`config.mk`:
```
export PLATFORM = asap7
export DESIGN_NAME = acc_sched
export DESIGN_NICKNAME = d
export VERILOG_FILES = /design/src/rtl/acc_sched.sv
export SDC_FILE = /design/constraint.sdc
export NUM_CORES = 1
export LEC_CHECK = 0
export ABC_AREA = 1
export BUFFER_PORTS_ARGS = -buffer_cell BUFx2_ASAP7_75t_R
export CAP_MARGIN = 30
export CORE_MARGIN = 0.75
export CORE_UTILIZATION = 51
export CORNER = WC
export DETAILED_ROUTE_END_ITERATION = 6
export PLACE_DENSITY = 0.77
export SLEW_MARGIN = 20
export SYNTH_ARGS = -nofsm -noshare
export SYNTH_HDL_FRONTEND = slang
export SYNTH_SLANG_ARGS = --single-unit
export TNS_END_PERCENT = 100
```
`constraint.sdc`:
```
# times in ps, capacitances in fF
create_clock -name clk -period 400 [get_ports clk]
set_input_delay 0 -clock clk [delete_from_list [all_inputs] [get_ports clk]]
set_output_delay 0 -clock clk [all_outputs]
set_load 2 [all_outputs]
```
`src/rtl/acc_sched.sv`:
```
`default_nettype none
// ============================================================================
// Module   : acc_sched
// Purpose  : Two-requester round-robin scheduler for an external accumulator.
//            Each granted operation walks IDLE -> SETUP -> PULSE -> SAMPLE ->
//            DONE. The winner's operand is presented on acc_d, and one
//            registered strobe is issued on acc_clk. The accumulator output
//            is captured into result, and the winner receives a one-cycle ack.
// Ports    : clk            system clock (rising edge)
//            rst            asynchronous active-low reset
//            req0/d0/ack0   requester 0 level request, operand, done pulse
//            req1/d1/ack1   requester 1 level request, operand, done pulse
//            acc_d          operand to accumulator d input
//            acc_clk        accumulate strobe to accumulator clock input
//            acc_q          accumulator output
//            result         acc_q captured for the completed operation
//            grant          index of the requester owning the operation
//            busy           high in every state except IDLE
//            cnt0/cnt1      8-bit saturating per-requester completion counts
//                           (present only when ACC_SCHED_STATS_EN is defined)
// Options  : ACC_SCHED_STATS_EN - adds the cnt0/cnt1 ports and counters.
// Revision : 1.0 - initial release
// ============================================================================
module acc_sched #(
    parameter int W = 4
) (
    input  logic         clk,
    input  logic         rst,
    input  logic         req0,
    input  logic [W-1:0] d0,
    output logic         ack0,
    input  logic         req1,
    input  logic [W-1:0] d1,
    output logic         ack1,
    output logic [W-1:0] acc_d,
    output logic         acc_clk,
    input  logic [W-1:0] acc_q,
    output logic [W-1:0] result,
    output logic         grant,
`ifdef ACC_SCHED_STATS_EN
    output logic [7:0]   cnt0,
    output logic [7:0]   cnt1,
`endif
    output logic         busy
);

    typedef enum logic [2:0] {
        S_IDLE   = 3'd0,
        S_SETUP  = 3'd1,
        S_PULSE  = 3'd2,
        S_SAMPLE = 3'd3,
        S_DONE   = 3'd4
    } state_t;

    state_t state_q;
    logic   last_q;     // requester served most recently
    logic   win_d;      // arbitration winner for a grant taken this cycle

    // A lone request wins outright; on a tie, the requester not served last wins.
    assign win_d = (req0 && req1) ? ~last_q : req1;

    always_ff @(posedge clk or negedge rst) begin
        if (!rst) begin
            state_q <= S_IDLE;
            last_q  <= 1'b1;    // lets requester 0 win the first tie
            grant   <= 1'b0;
            acc_d   <= '0;
            acc_clk <= 1'b0;
            result  <= '0;
            ack0    <= 1'b0;
            ack1    <= 1'b0;
            busy    <= 1'b0;
        end else begin
            case (state_q)
                S_IDLE: begin
                    if (req0 || req1) begin
                        grant   <= win_d;
                        last_q  <= win_d;
                        acc_d   <= win_d ? d1 : d0;
                        busy    <= 1'b1;
                        state_q <= S_SETUP;
                    end
                end
                S_SETUP: begin
                    // Registered strobe: high for exactly the PULSE cycle.
                    acc_clk <= 1'b1;
                    state_q <= S_PULSE;
                end
                S_PULSE: begin
                    acc_clk <= 1'b0;
                    state_q <= S_SAMPLE;
                end
                S_SAMPLE: begin
                    result  <= acc_q;
                    ack0    <= ~grant;
                    ack1    <= grant;
                    state_q <= S_DONE;
                end
                S_DONE: begin
                    ack0    <= 1'b0;
                    ack1    <= 1'b0;
                    busy    <= 1'b0;
                    state_q <= S_IDLE;
                end
                default: begin
                    acc_clk <= 1'b0;
                    ack0    <= 1'b0;
                    ack1    <= 1'b0;
                    busy    <= 1'b0;
                    state_q <= S_IDLE;
                end
            endcase
        end
    end

`ifdef ACC_SCHED_STATS_EN
    // Completion counters step once per DONE cycle and stick at 255.
    always_ff @(posedge clk or negedge rst) begin
        if (!rst) begin
            cnt0 <= 8'd0;
            cnt1 <= 8'd0;
        end else if (state_q == S_DONE) begin
            if (!grant && cnt0 != 8'hFF) begin
                cnt0 <= cnt0 + 8'd1;
            end
            if (grant && cnt1 != 8'hFF) begin
                cnt1 <= cnt1 + 8'd1;
            end
        end
    end
`endif

endmodule
`default_nettype wire

```
==> metrics.txt, run 1 <==
run status=finished clean; Seq/Total Area, Yosys=0.513; count of unresolved DRC violations after routing=0; via count of the first global-routing pass=between 1,000 and 1,500; Post-synth top flop=DFFASRHQNx1_ASAP7_75t_R; data required time of the critical path=roughly 440 ps; worst voltage drop across the vdd grid=about 5500 µV; pin count of the biggest net entering global routing=18; library cell used as clock root buffer=BUFx2_ASAP7_75t_R; hold buffer count at cts=24; H-tree lvl count=1; detailed-route wire length=about 230 µm; share of async-settable or async-resettable flops after synthesis=1.00; x dimension of the die=6.46 µm; Post-Route Utilization=0.776; Routed Antenna Nets=0; total inserted antenna cells=0; M3 layer wire length in the routed design=~120 µm; crit path launch type=flip-flop; Port Buf Inserts=28; list of most frequent post-synthesis cells=19 x INVx1_ASAP7_75t_R, 17 x DFFASRHQNx1_ASAP7_75t_R, 16 x OAI21x1_ASAP7_75t_R; worst-case hold slack=roughly 3.7 ps; number of gates resized after cts=0; final hold violation count=0; area fraction of the dominant cell type after synthesis=0.513; max-cap violation count=0; M4 routed WL=between 15 and 20 µm; Core Box Area=roughly 24 µm²; Inserted Clock Buffers=3; library cells used by synthesis=14; part of the cycle the worst path needs=0.902; worst clock skew on the final layout=6.79 ps; final cell count without fillers=between 150 and 200; Setup crit end kind=flip-flop; relative area change from synthesis to final layout=47.4%; total global routing track utilization=0.0749; share of post-route cells with drive strength above 1=0.406; leading area contributor after synthesis=DFFASRHQNx1_ASAP7_75t_R; Syn Area/Cell=approximately 0.14 µm²; site row count=18; clock transition at the register clock pins on the worst setup and hold paths after CTS=~49 ps; slew at the pin closest to its max-slew limit=approximately 160 ps; biggest fanout along the worst timing path=9; First-pass DRT Iterations=2; Clock Sinks=17; time the worst path needs with I/O delays and setup=between 300 and 400 ps; Final Max Slew Viols=0; fmax=between 2000 and 3000 MHz; number of top-level pins=29; most instantiated library cell after synthesis=INVx1_ASAP7_75t_R; WS Path Type=flip-flop to flip-flop; maximum number of buffers from clock root to sink=2; post-synth design cell area=between 10 and 15 µm²; final setup fails=0; Tightest Hold Check Type=primary input to flip-flop; first-pass GRT wire length=roughly 400 µm; Placed Cells=around 170; total negative slack=0 ps; Initial Utilization=0.526; Post-Synthesis Cells=88; vias per cell=5.00; net count reported at finish=177; buffers inserted during post-CTS setup optimization=0; routability congestion estimate=between 0.4 and 0.5; First DRT Iteration DRCs=10; Worst Path Arrival=roughly 400 ps; headroom to the max-slew limit=0.503; Pleak=between 0.15 and 0.2 µW; vias=980; Yosys warning total=1; top layer used by detailed routing=M5; total routed wire length on the M2 layer=roughly 76 µm; per-cell routed wire length=roughly 1.2 µm; clock latency on the worst-skew pair=67 ps; sum of overflow across all layers after global routing=0; TritonCTS clock tree=done; final HPWL from detailed placement=roughly 170 µm; power density of the placed cells=around 12,000 nW/µm²; height of the die=about 6.5 µm; die area=41.8 µm²; largest cells by area after synthesis=DFFASRHQNx1_ASAP7_75t_R 51%, OAI21x1_ASAP7_75t_R 15%, NAND2x1_ASAP7_75t_R 9.0%, INVx1_ASAP7_75t_R 6.6%, NAND2x2_ASAP7_75t_R 3.5%; overall power=226 µW; unrepaired setup endpoints after global routing=false; register bit count reported by yosys=17
## where the power goes
group,internal [µW],switching [µW],leakage (µW)
sequential,67.7,17.0,0.0392
clock,14.2,12.6,0.00707
combinational,48.5,65.4,0.115
## area by class of cell
cell class	instances	area [µm²]
Tap cell	36	1.05
Timing Repair Buffer	52	3.79
Clock buffer	4	0.423
Sequential cell	17	6.44
Multi-Input combinational cell	47	5.02
Fill cell	126	5.35
Inverter	23	1.06
Tie cell	17	0.744
## per-stage QoR
stage | setup WS [ps] | instance area [µm²]
6_report | 39.0 | 18.5
5_1_grt | 24.7 | 18.5
4_1_cts | 50.7 | 18.5
3_5_place_dp | 93.0 | 16.4
3_3_place_gp | 97.3 | 16.4
2_1_floorplan | 108 | 13.3
## state kept, by name (all words and copies together) (netlist names)
register and flops:
acc_clk 1, acc_d 4, ack0 1, ack1 1, busy 1, grant 1
last_q 1, result 4, state_q 3
## worst max-delay path, stage by stage (launching register included)
cell	delay, ps
DFFASRHQNx1_ASAP7_75t_R	113
OAI21x1_ASAP7_75t_R	88
NOR2x1_ASAP7_75t_R	41
BUFx2_ASAP7_75t_R	40
OAI21x1_ASAP7_75t_R	18
BUFx2_ASAP7_75t_R	30
## routing by layer
metal | track usage | vias to the layer above
M7 | 0 | -
M5 | 0.0408 | 0
M2 | 0.143 | 519
M6 | 0 | 0
M1 | - | 393
M4 | 0.0232 | 19
M3 | 0.160 | 49
## logic make-up after synthesis
group / after synthesis / synth area share
simple gates: 25 / 0.197
buf+inv: 23 / 0.0847
compound gates: 22 / 0.202
flops: 17 / 0.513
other cells: 1 / 0.00348
## final timing paths
path / start / endpoint / slack (ps) / depth (start not counted)
max: last_q / acc_d[0] / 39 / 5
min: req0 / state_q[0] / 4 / 3
max reg2reg: last_q / acc_d[0] / 39 / 5
min reg2reg: result[2] / result[2] / 81 / 1
max in group asynchronous: rst / last_q / 325 / 4
min in group asynchronous: rst / result[3] / 6 / 4
## cell usage in the layout, fill, tap and decap left out
cell type	instances
AND3x1_ASAP7_75t_R	1
AO21x1_ASAP7_75t_R	3
AOI21x1_ASAP7_75t_R	1
BUFx10_ASAP7_75t_R	1
BUFx2_ASAP7_75t_R	55
DFFASRHQNx1_ASAP7_75t_R	17
INVx1_ASAP7_75t_R	19
INVx2_ASAP7_75t_R	4
NAND2x1_ASAP7_75t_R	13
NAND2x2_ASAP7_75t_R	3
NOR2x1_ASAP7_75t_R	4
NOR2x2_ASAP7_75t_R	2
OAI21x1_ASAP7_75t_R	16
OAI22x1_ASAP7_75t_R	2
OR3x1_ASAP7_75t_R	2
TIEHIx1_ASAP7_75t_R	17
Note: power is estimated with default switching activity, not from simulation.
==> inputs of run 2 (changes only) <==
CORE_UTILIZATION = 45   (was 51)
PLACE_DENSITY = 0.7   (was 0.77)
==> metrics.txt, run 2 (synthesis results as in run 1) <==
data required time of the critical path=440 ps (was 439 ps); number of gates resized after cts=0 (unchanged); biggest fanout along the worst timing path=9 (unchanged); final non-filler cell area=18.8 µm² (was 18.5 µm²); first-pass GRT wire length=400 µm (was 396 µm); headroom to the max-slew limit=0.512 (was 0.503); share of power burned in registers=0.375 (was 0.376); combined area of the multi-input logic cells=5.02 µm² (unchanged); run status=finished clean (unchanged); Core Box Area=26.9 µm² (was 23.9 µm²); clock latency on the worst-skew pair=65 ps (was 67 ps); detailed-route wire length=219 µm (was 226 µm); First-pass DRT Iterations=3 (was 2); slew at the pin closest to its max-slew limit=156 ps (was 159 ps); Pleak=0.165 µW (was 0.161 µW); Setup crit end kind=flip-flop (unchanged); per-cell routed wire length=1.09 µm (was 1.15 µm); x dimension of the die=6.78 µm (was 6.46 µm); total inserted antenna cells=0 (unchanged); via count of the first global-routing pass=1,044 (was 1,001); final setup fails=0 (unchanged); crit path launch type=flip-flop (unchanged); final hold violation count=0 (unchanged); most common library cell in the layout ignoring fill and taps=BUFx2_ASAP7_75t_R (unchanged); net switching component of the power=94.5 µW (was 95.0 µW); maximum number of buffers from clock root to sink=2 (unchanged); Initial Utilization=0.468 (was 0.526); Inserted Clock Buffers=3 (unchanged); clock network fraction of total power=0.117 (was 0.119); max-cap violation count=0 (unchanged); First DRT Iteration DRCs=5 (was 10); Port Buf Inserts=28 (unchanged); time the worst path needs with I/O delays and setup=346 ps (was 361 ps); clock transition at the register clock pins on the worst setup and hold paths after CTS=46 ps (was 49 ps); TritonCTS clock tree=done (unchanged); CP Launch Point=last_q (unchanged); leading registers by flop count=acc_d x4, result x4, state_q x3 (unchanged); Reg2Reg Launch Point=last_q (unchanged); unrepaired setup endpoints after global routing=false (unchanged); buffers inserted during post-CTS setup optimization=0 (unchanged); HP Start=req0 (unchanged); fmax=2890 MHz (was 2770 MHz); routability congestion estimate=0.469 (was 0.498); final HPWL from detailed placement=168 µm (was 166 µm); site row count=19 (was 18); number of fillers in the final layout=163 (was 126); total global routing track utilization=0.0714 (was 0.0749); share of post-route cells with drive strength above 1=0.417 (was 0.406); Final Max Slew Viols=0 (unchanged); Gate power share=0.508 (was 0.505); sequential cell area in the final layout=6.44 µm² (unchanged); part of the cycle the worst path needs=0.864 (was 0.902); area post-placement=16.4 µm² (about the same); relative area change from synthesis to final layout=49.7% (was 47.4%); die area=46.0 µm² (was 41.8 µm²); Worst Path Arrival=385 ps (was 400 ps); height of the die=6.78 µm (was 6.46 µm); Clock Sinks=17 (unchanged); Routed Antenna Nets=0 (unchanged); WS Path Type=flip-flop to flip-flop (unchanged); library cell used as clock root buffer=BUFx2_ASAP7_75t_R (unchanged); number of top-level pins=29 (unchanged); power density of the placed cells=12,000 nW/µm² (was 12,200 nW/µm²); worst voltage drop across the vdd grid=6310 µV (was 5510 µV); vias=997 (was 980); pin count of the biggest net entering global routing=18 (unchanged); cell-internal power=131 µW (was 130 µW); worst clock skew on the final layout=5.68 ps (was 6.79 ps); overall power=226 µW (about the same); vias per cell=4.96 (was 5.00); Tightest Hold Check Type=primary input to flip-flop (unchanged); sum of overflow across all layers after global routing=0 (unchanged); count of unresolved DRC violations after routing=0 (unchanged); commonest cells after routing, fill and taps aside=58 x BUFx2_ASAP7_75t_R, 19 x INVx1_ASAP7_75t_R, 17 x DFFASRHQNx1_ASAP7_75t_R, 17 x TIEHIx1_ASAP7_75t_R, 16 x OAI21x1_ASAP7_75t_R (was 55 x BUFx2_ASAP7_75t_R, 19 x INVx1_ASAP7_75t_R, 17 x DFFASRHQNx1_ASAP7_75t_R, 17 x TIEHIx1_ASAP7_75t_R, 16 x OAI21x1_ASAP7_75t_R); total negative slack=0 ps (unchanged); H-tree lvl count=1 (unchanged); net count reported at finish=180 (was 177); switching share of power=0.419 (was 0.421)
[run 2: cell types whose count changed in the layout (fill, tap and decap cells not counted)]
cell	previous run	this run
BUFx2_ASAP7_75t_R	55	58
[run 2: layer usage]
metal	track usage	vias to the layer above	routed length [µm]
M1	-	399	-
M2	0.135	520	73
M3	0.157	58	114
M4	0.0242	20	19
M5	0.0321	0	11
M6	0	0	0
M7	0	-	0
[run 2: worst max-delay path, cell delays in order (launching register included)]
cell	delay, ps
DFFASRHQNx1_ASAP7_75t_R	112
OAI21x1_ASAP7_75t_R	87
NOR2x1_ASAP7_75t_R	36
BUFx2_ASAP7_75t_R	38
OAI21x1_ASAP7_75t_R	17
BUFx2_ASAP7_75t_R	28
[run 2: worst paths after layout]
kind	endpoint	slack, ps	cells past startpoint
worst max-delay path	acc_d[0]	54	5
worst min-delay path	state_q[0]	2	3
worst max register to register	acc_d[0]	54	5
worst min register to register	result[3]	82	1
max in group asynchronous	last_q	324	4
min in group asynchronous	state_q[0]	7	4
[run 2: layout make-up]
class / count / share of cell area
tap: 38 / 0.0589
inverter: 23 / 0.0566
multi-input combinational: 47 / 0.267
timing repair buffer: 55 / 0.213
tie: 17 / 0.0395
clock buffer: 4 / 0.0225
sequential: 17 / 0.343
[run 2: what timing repair did]
| action | in CTS | in global routing |
|---|---|---|
| hold endpoints to repair | 25 | 0 |
| setup endpoints to repair | 0 | 0 |
| hold buffers | 27 | 0 |
[run 2: per-stage QoR]
step | cells | utilization | setup WS, ps | hold slack, ps
after floorplan | 104 | - | 108 | -42.8
after global placement | 170 | 0.611 | 93.4 | 23.2
after detailed placement | 170 | 0.611 | 87.9 | 22.7
after CTS | 201 | 0.700 | 53.5 | 1.46
after global routing | 201 | 0.700 | 36.7 | 0.618
final | 201 | 0.700 | 54.3 | 2.20
[run 2: power by group through the flow]
stage / logic (µW) / registers, µW / clock network [µW]
global placement: 104 / 85.4 / 0
floorplan: 79.5 / 84.2 / 0
global route: 122 / 86.5 / 28.3
detailed placement: 105 / 86.3 / 0
CTS: 116 / 85.0 / 26.9
finish: 115 / 84.7 / 26.5
==> inputs of run 3 (changes only) <==
ABC_AREA = default   (was 1)
==> metrics.txt, run 3 <==
net count reported at finish=163 (was 180); leading area contributor after synthesis=DFFASRHQNx1_ASAP7_75t_R (unchanged); number of gates resized after cts=0 (unchanged); worst-case hold slack=2.55 ps (was 2.20 ps); M4 routed WL=22 µm (was 19 µm); power density of the placed cells=12,400 nW/µm² (was 12,000 nW/µm²); Clock Sinks=17 (unchanged); die area=44.6 µm² (was 46.0 µm²); site row count=18 (was 19); total inserted antenna cells=0 (unchanged); pin count of the biggest net entering global routing=18 (unchanged); Initial Utilization=0.484 (was 0.468); x dimension of the die=6.68 µm (was 6.78 µm); Pleak=0.148 µW (was 0.165 µW); largest cells by area after synthesis=DFFASRHQNx1_ASAP7_75t_R 53%, AO21x1_ASAP7_75t_R 6.5%, INVx1_ASAP7_75t_R 6.2%, OA211x2_ASAP7_75t_R 4.8%, OA21x2_ASAP7_75t_R 4.2% (was DFFASRHQNx1_ASAP7_75t_R 51%, OAI21x1_ASAP7_75t_R 15%, NAND2x1_ASAP7_75t_R 9.0%, INVx1_ASAP7_75t_R 6.6%, NAND2x2_ASAP7_75t_R 3.5%); total global routing track utilization=0.0657 (was 0.0714); first-pass GRT wire length=355 µm (was 400 µm); Syn Area/Cell=0.145 µm² (was 0.143 µm²); slew at the pin closest to its max-slew limit=134 ps (was 156 ps); Inserted Clock Buffers=3 (unchanged); max-cap violation count=0 (unchanged); share of async-settable or async-resettable flops after synthesis=1.00 (unchanged); First-pass DRT Iterations=3 (unchanged); Core Box Area=24.9 µm² (was 26.9 µm²); maximum number of buffers from clock root to sink=2 (unchanged); routability congestion estimate=0.497 (was 0.469); commonest cells after routing, fill and taps aside=49 x BUFx2_ASAP7_75t_R, 17 x INVx1_ASAP7_75t_R, 17 x DFFASRHQNx1_ASAP7_75t_R, 17 x TIEHIx1_ASAP7_75t_R, 9 x AO21x1_ASAP7_75t_R (was 58 x BUFx2_ASAP7_75t_R, 19 x INVx1_ASAP7_75t_R, 17 x DFFASRHQNx1_ASAP7_75t_R, 17 x TIEHIx1_ASAP7_75t_R, 16 x OAI21x1_ASAP7_75t_R); overall power=212 µW (was 226 µW); total negative slack=0 ps (unchanged); biggest fanout along the worst timing path=10 (was 9); total routed wire length on the M2 layer=71 µm (was 73 µm); HP Start=acc_q[2] (was req0); list of most frequent post-synthesis cells=17 x DFFASRHQNx1_ASAP7_75t_R, 17 x INVx1_ASAP7_75t_R, 9 x AO21x1_ASAP7_75t_R (was 19 x INVx1_ASAP7_75t_R, 17 x DFFASRHQNx1_ASAP7_75t_R, 16 x OAI21x1_ASAP7_75t_R); clock latency on the worst-skew pair=65 ps (about the same); number of top-level pins=29 (unchanged); count of unresolved DRC violations after routing=0 (unchanged); unrepaired setup endpoints after global routing=false (unchanged); Port Buf Inserts=28 (unchanged); Routed Antenna Nets=0 (unchanged); register-to-register setup slack=80 ps (was 54 ps); crit path launch type=flip-flop (unchanged); buffers inserted during post-CTS setup optimization=0 (unchanged); post-synth design cell area=12.1 µm² (was 12.6 µm²); WS Path Type=flip-flop to flip-flop (unchanged); Reg2Reg Launch Point=state_q[2] (was last_q); area post-placement=15.8 µm² (was 16.4 µm²); leading registers by flop count=acc_d x4, result x4, state_q x3 (unchanged); Final Max Slew Viols=0 (unchanged); CP Cell Sequence=AND3x4 > OAI21x1 > NAND2x1 > OA21x2 (was OAI21x1 > NOR2x1 > BUFx2 > OAI21x1 > BUFx2); area fraction of the dominant cell type after synthesis=0.534 (was 0.513); worst-case hold path end point=result[2] (was state_q[0]); H-tree lvl count=1 (unchanged); worst voltage drop across the vdd grid=5920 µV (was 6310 µV); run status=finished clean (unchanged); Seq/Total Area, Yosys=0.534 (was 0.513); Setup crit end kind=flip-flop (unchanged); library cell used as clock root buffer=BUFx2_ASAP7_75t_R (unchanged); Post-synth top flop=DFFASRHQNx1_ASAP7_75t_R (unchanged); final hold violation count=0 (unchanged); TritonCTS clock tree=done (unchanged); register bit count reported by yosys=17 (unchanged); delay-heaviest family, CP=flip-flops (unchanged); final non-filler cell area=17.2 µm² (was 18.8 µm²); final HPWL from detailed placement=152 µm (was 168 µm); Worst Path Arrival=357 ps (was 385 ps); Post-Route Utilization=0.689 (was 0.700); number of buffer and inverter stages on the critical path=0 (was 2); detailed-route wire length=206 µm (was 219 µm); Post-Synthesis Cells=83 (was 88); M3 layer wire length in the routed design=94 µm (was 114 µm); time the worst path needs with I/O delays and setup=320 ps (was 346 ps); height of the die=6.68 µm (was 6.78 µm); critical path's slowest cell=DFFASRHQNx1_ASAP7_75t_R (unchanged); Tightest Hold Check Type=primary input to flip-flop (unchanged); terminus of the critical flop-to-flop path=acc_d[1] (was acc_d[0]); most common library cell in the layout ignoring fill and taps=BUFx2_ASAP7_75t_R (unchanged); data required time of the critical path=438 ps (was 440 ps); worst reg-to-reg path cell count=4 (was 5); Yosys warning total=1 (unchanged); headroom to the max-slew limit=0.582 (was 0.512); clock transition at the register clock pins on the worst setup and hold paths after CTS=45 ps (was 46 ps); fmax=3130 MHz (was 2890 MHz); share of post-route cells with drive strength above 1=0.466 (was 0.417); cell depth of the worst hold path=4 (was 3); relative area change from synthesis to final layout=42.3% (was 49.7%); library cells used by synthesis=21 (was 14); First DRT Iteration DRCs=7 (was 5); vias=931 (was 997); per-cell routed wire length=1.13 µm (was 1.09 µm); part of the cycle the worst path needs=0.799 (was 0.864); stage delay of the slowest cell on the critical path=114 ps (was 112 ps); vias per cell=5.12 (was 4.96); sum of overflow across all layers after global routing=0 (unchanged); via count of the first global-routing pass=925 (was 1,044); final setup fails=0 (unchanged); worst clock skew on the final layout=5.96 ps (was 5.68 ps)
-- run 3: worst max-delay path by stage --
stage | start | to | depth (start not counted)
CTS | state_q[2] | acc_d[3] | 4
floorplan | state_q[1] | acc_d[0] | 4
finish | state_q[2] | acc_d[1] | 4
global route | state_q[2] | acc_d[1] | 4
detailed placement | state_q[2] | result[1] | 4
global placement | state_q[2] | result[0] | 4
-- run 3: layout make-up --
cell class | count | area (µm²)
clock buffers | 4 | 0.292
fillers | 137 | 7.76
inverters | 18 | 0.802
multi-input cells | 45 | 4.56
flip-flops and latches | 17 | 6.44
well taps | 36 | 1.05
tie cells | 17 | 0.744
repair buffers | 45 | 3.28
-- run 3: logic make-up (layout without fill, tap and decap cells) --
family / Yosys count / after routing / share of synthesized area
AND/OR/NAND/NOR: 19 / 19 / 0.147
AO/OA/AOI/OAI: 25 / 25 / 0.217
flip-flops: 17 / 17 / 0.534
buffers and inverters: 20 / 67 / 0.0845
XOR/XNOR: 1 / 1 / 0.0133
other: 1 / 17 / 0.00362
-- run 3: routing by layer --
| layer | vias up | global-route usage | part of all wire |
|---|---|---|---|
| M1 | 375 | - | - |
| M2 | 470 | 0.134 | 0.34 |
| M3 | 62 | 0.120 | 0.46 |
| M4 | 24 | 0.0235 | 0.11 |
| M5 | 0 | 0.0507 | 0.087 |
| M6 | 0 | 0 | 0 |
| M7 | - | 0 | 0 |
-- run 3: per-stage QoR --
step | setup WS [ps] | cells
after floorplan | 87.5 | 99
after global placement | 93.0 | 163
after detailed placement | 88.1 | 163
after CTS | 83.2 | 182
after global routing | 70.9 | 182
final | 80.5 | 182
-- run 3: repair_timing --
item                       CTS  global route
hold endpoints to repair    26             0
setup endpoints to repair    0             0
hold buffers                15             0
-- run 3: report_power, final --
part,internal (µW),switching (µW)
combinational,59.2,51.9
clock,7.91,11.6
sequential,68.9,12.6
-- run 3: tightest hold or removal path, stage by stage --
cell and delay (ps):
BUFx2_ASAP7_75t_R 23, BUFx2_ASAP7_75t_R 26, AND3x1_ASAP7_75t_R 22, AO21x1_ASAP7_75t_R 26
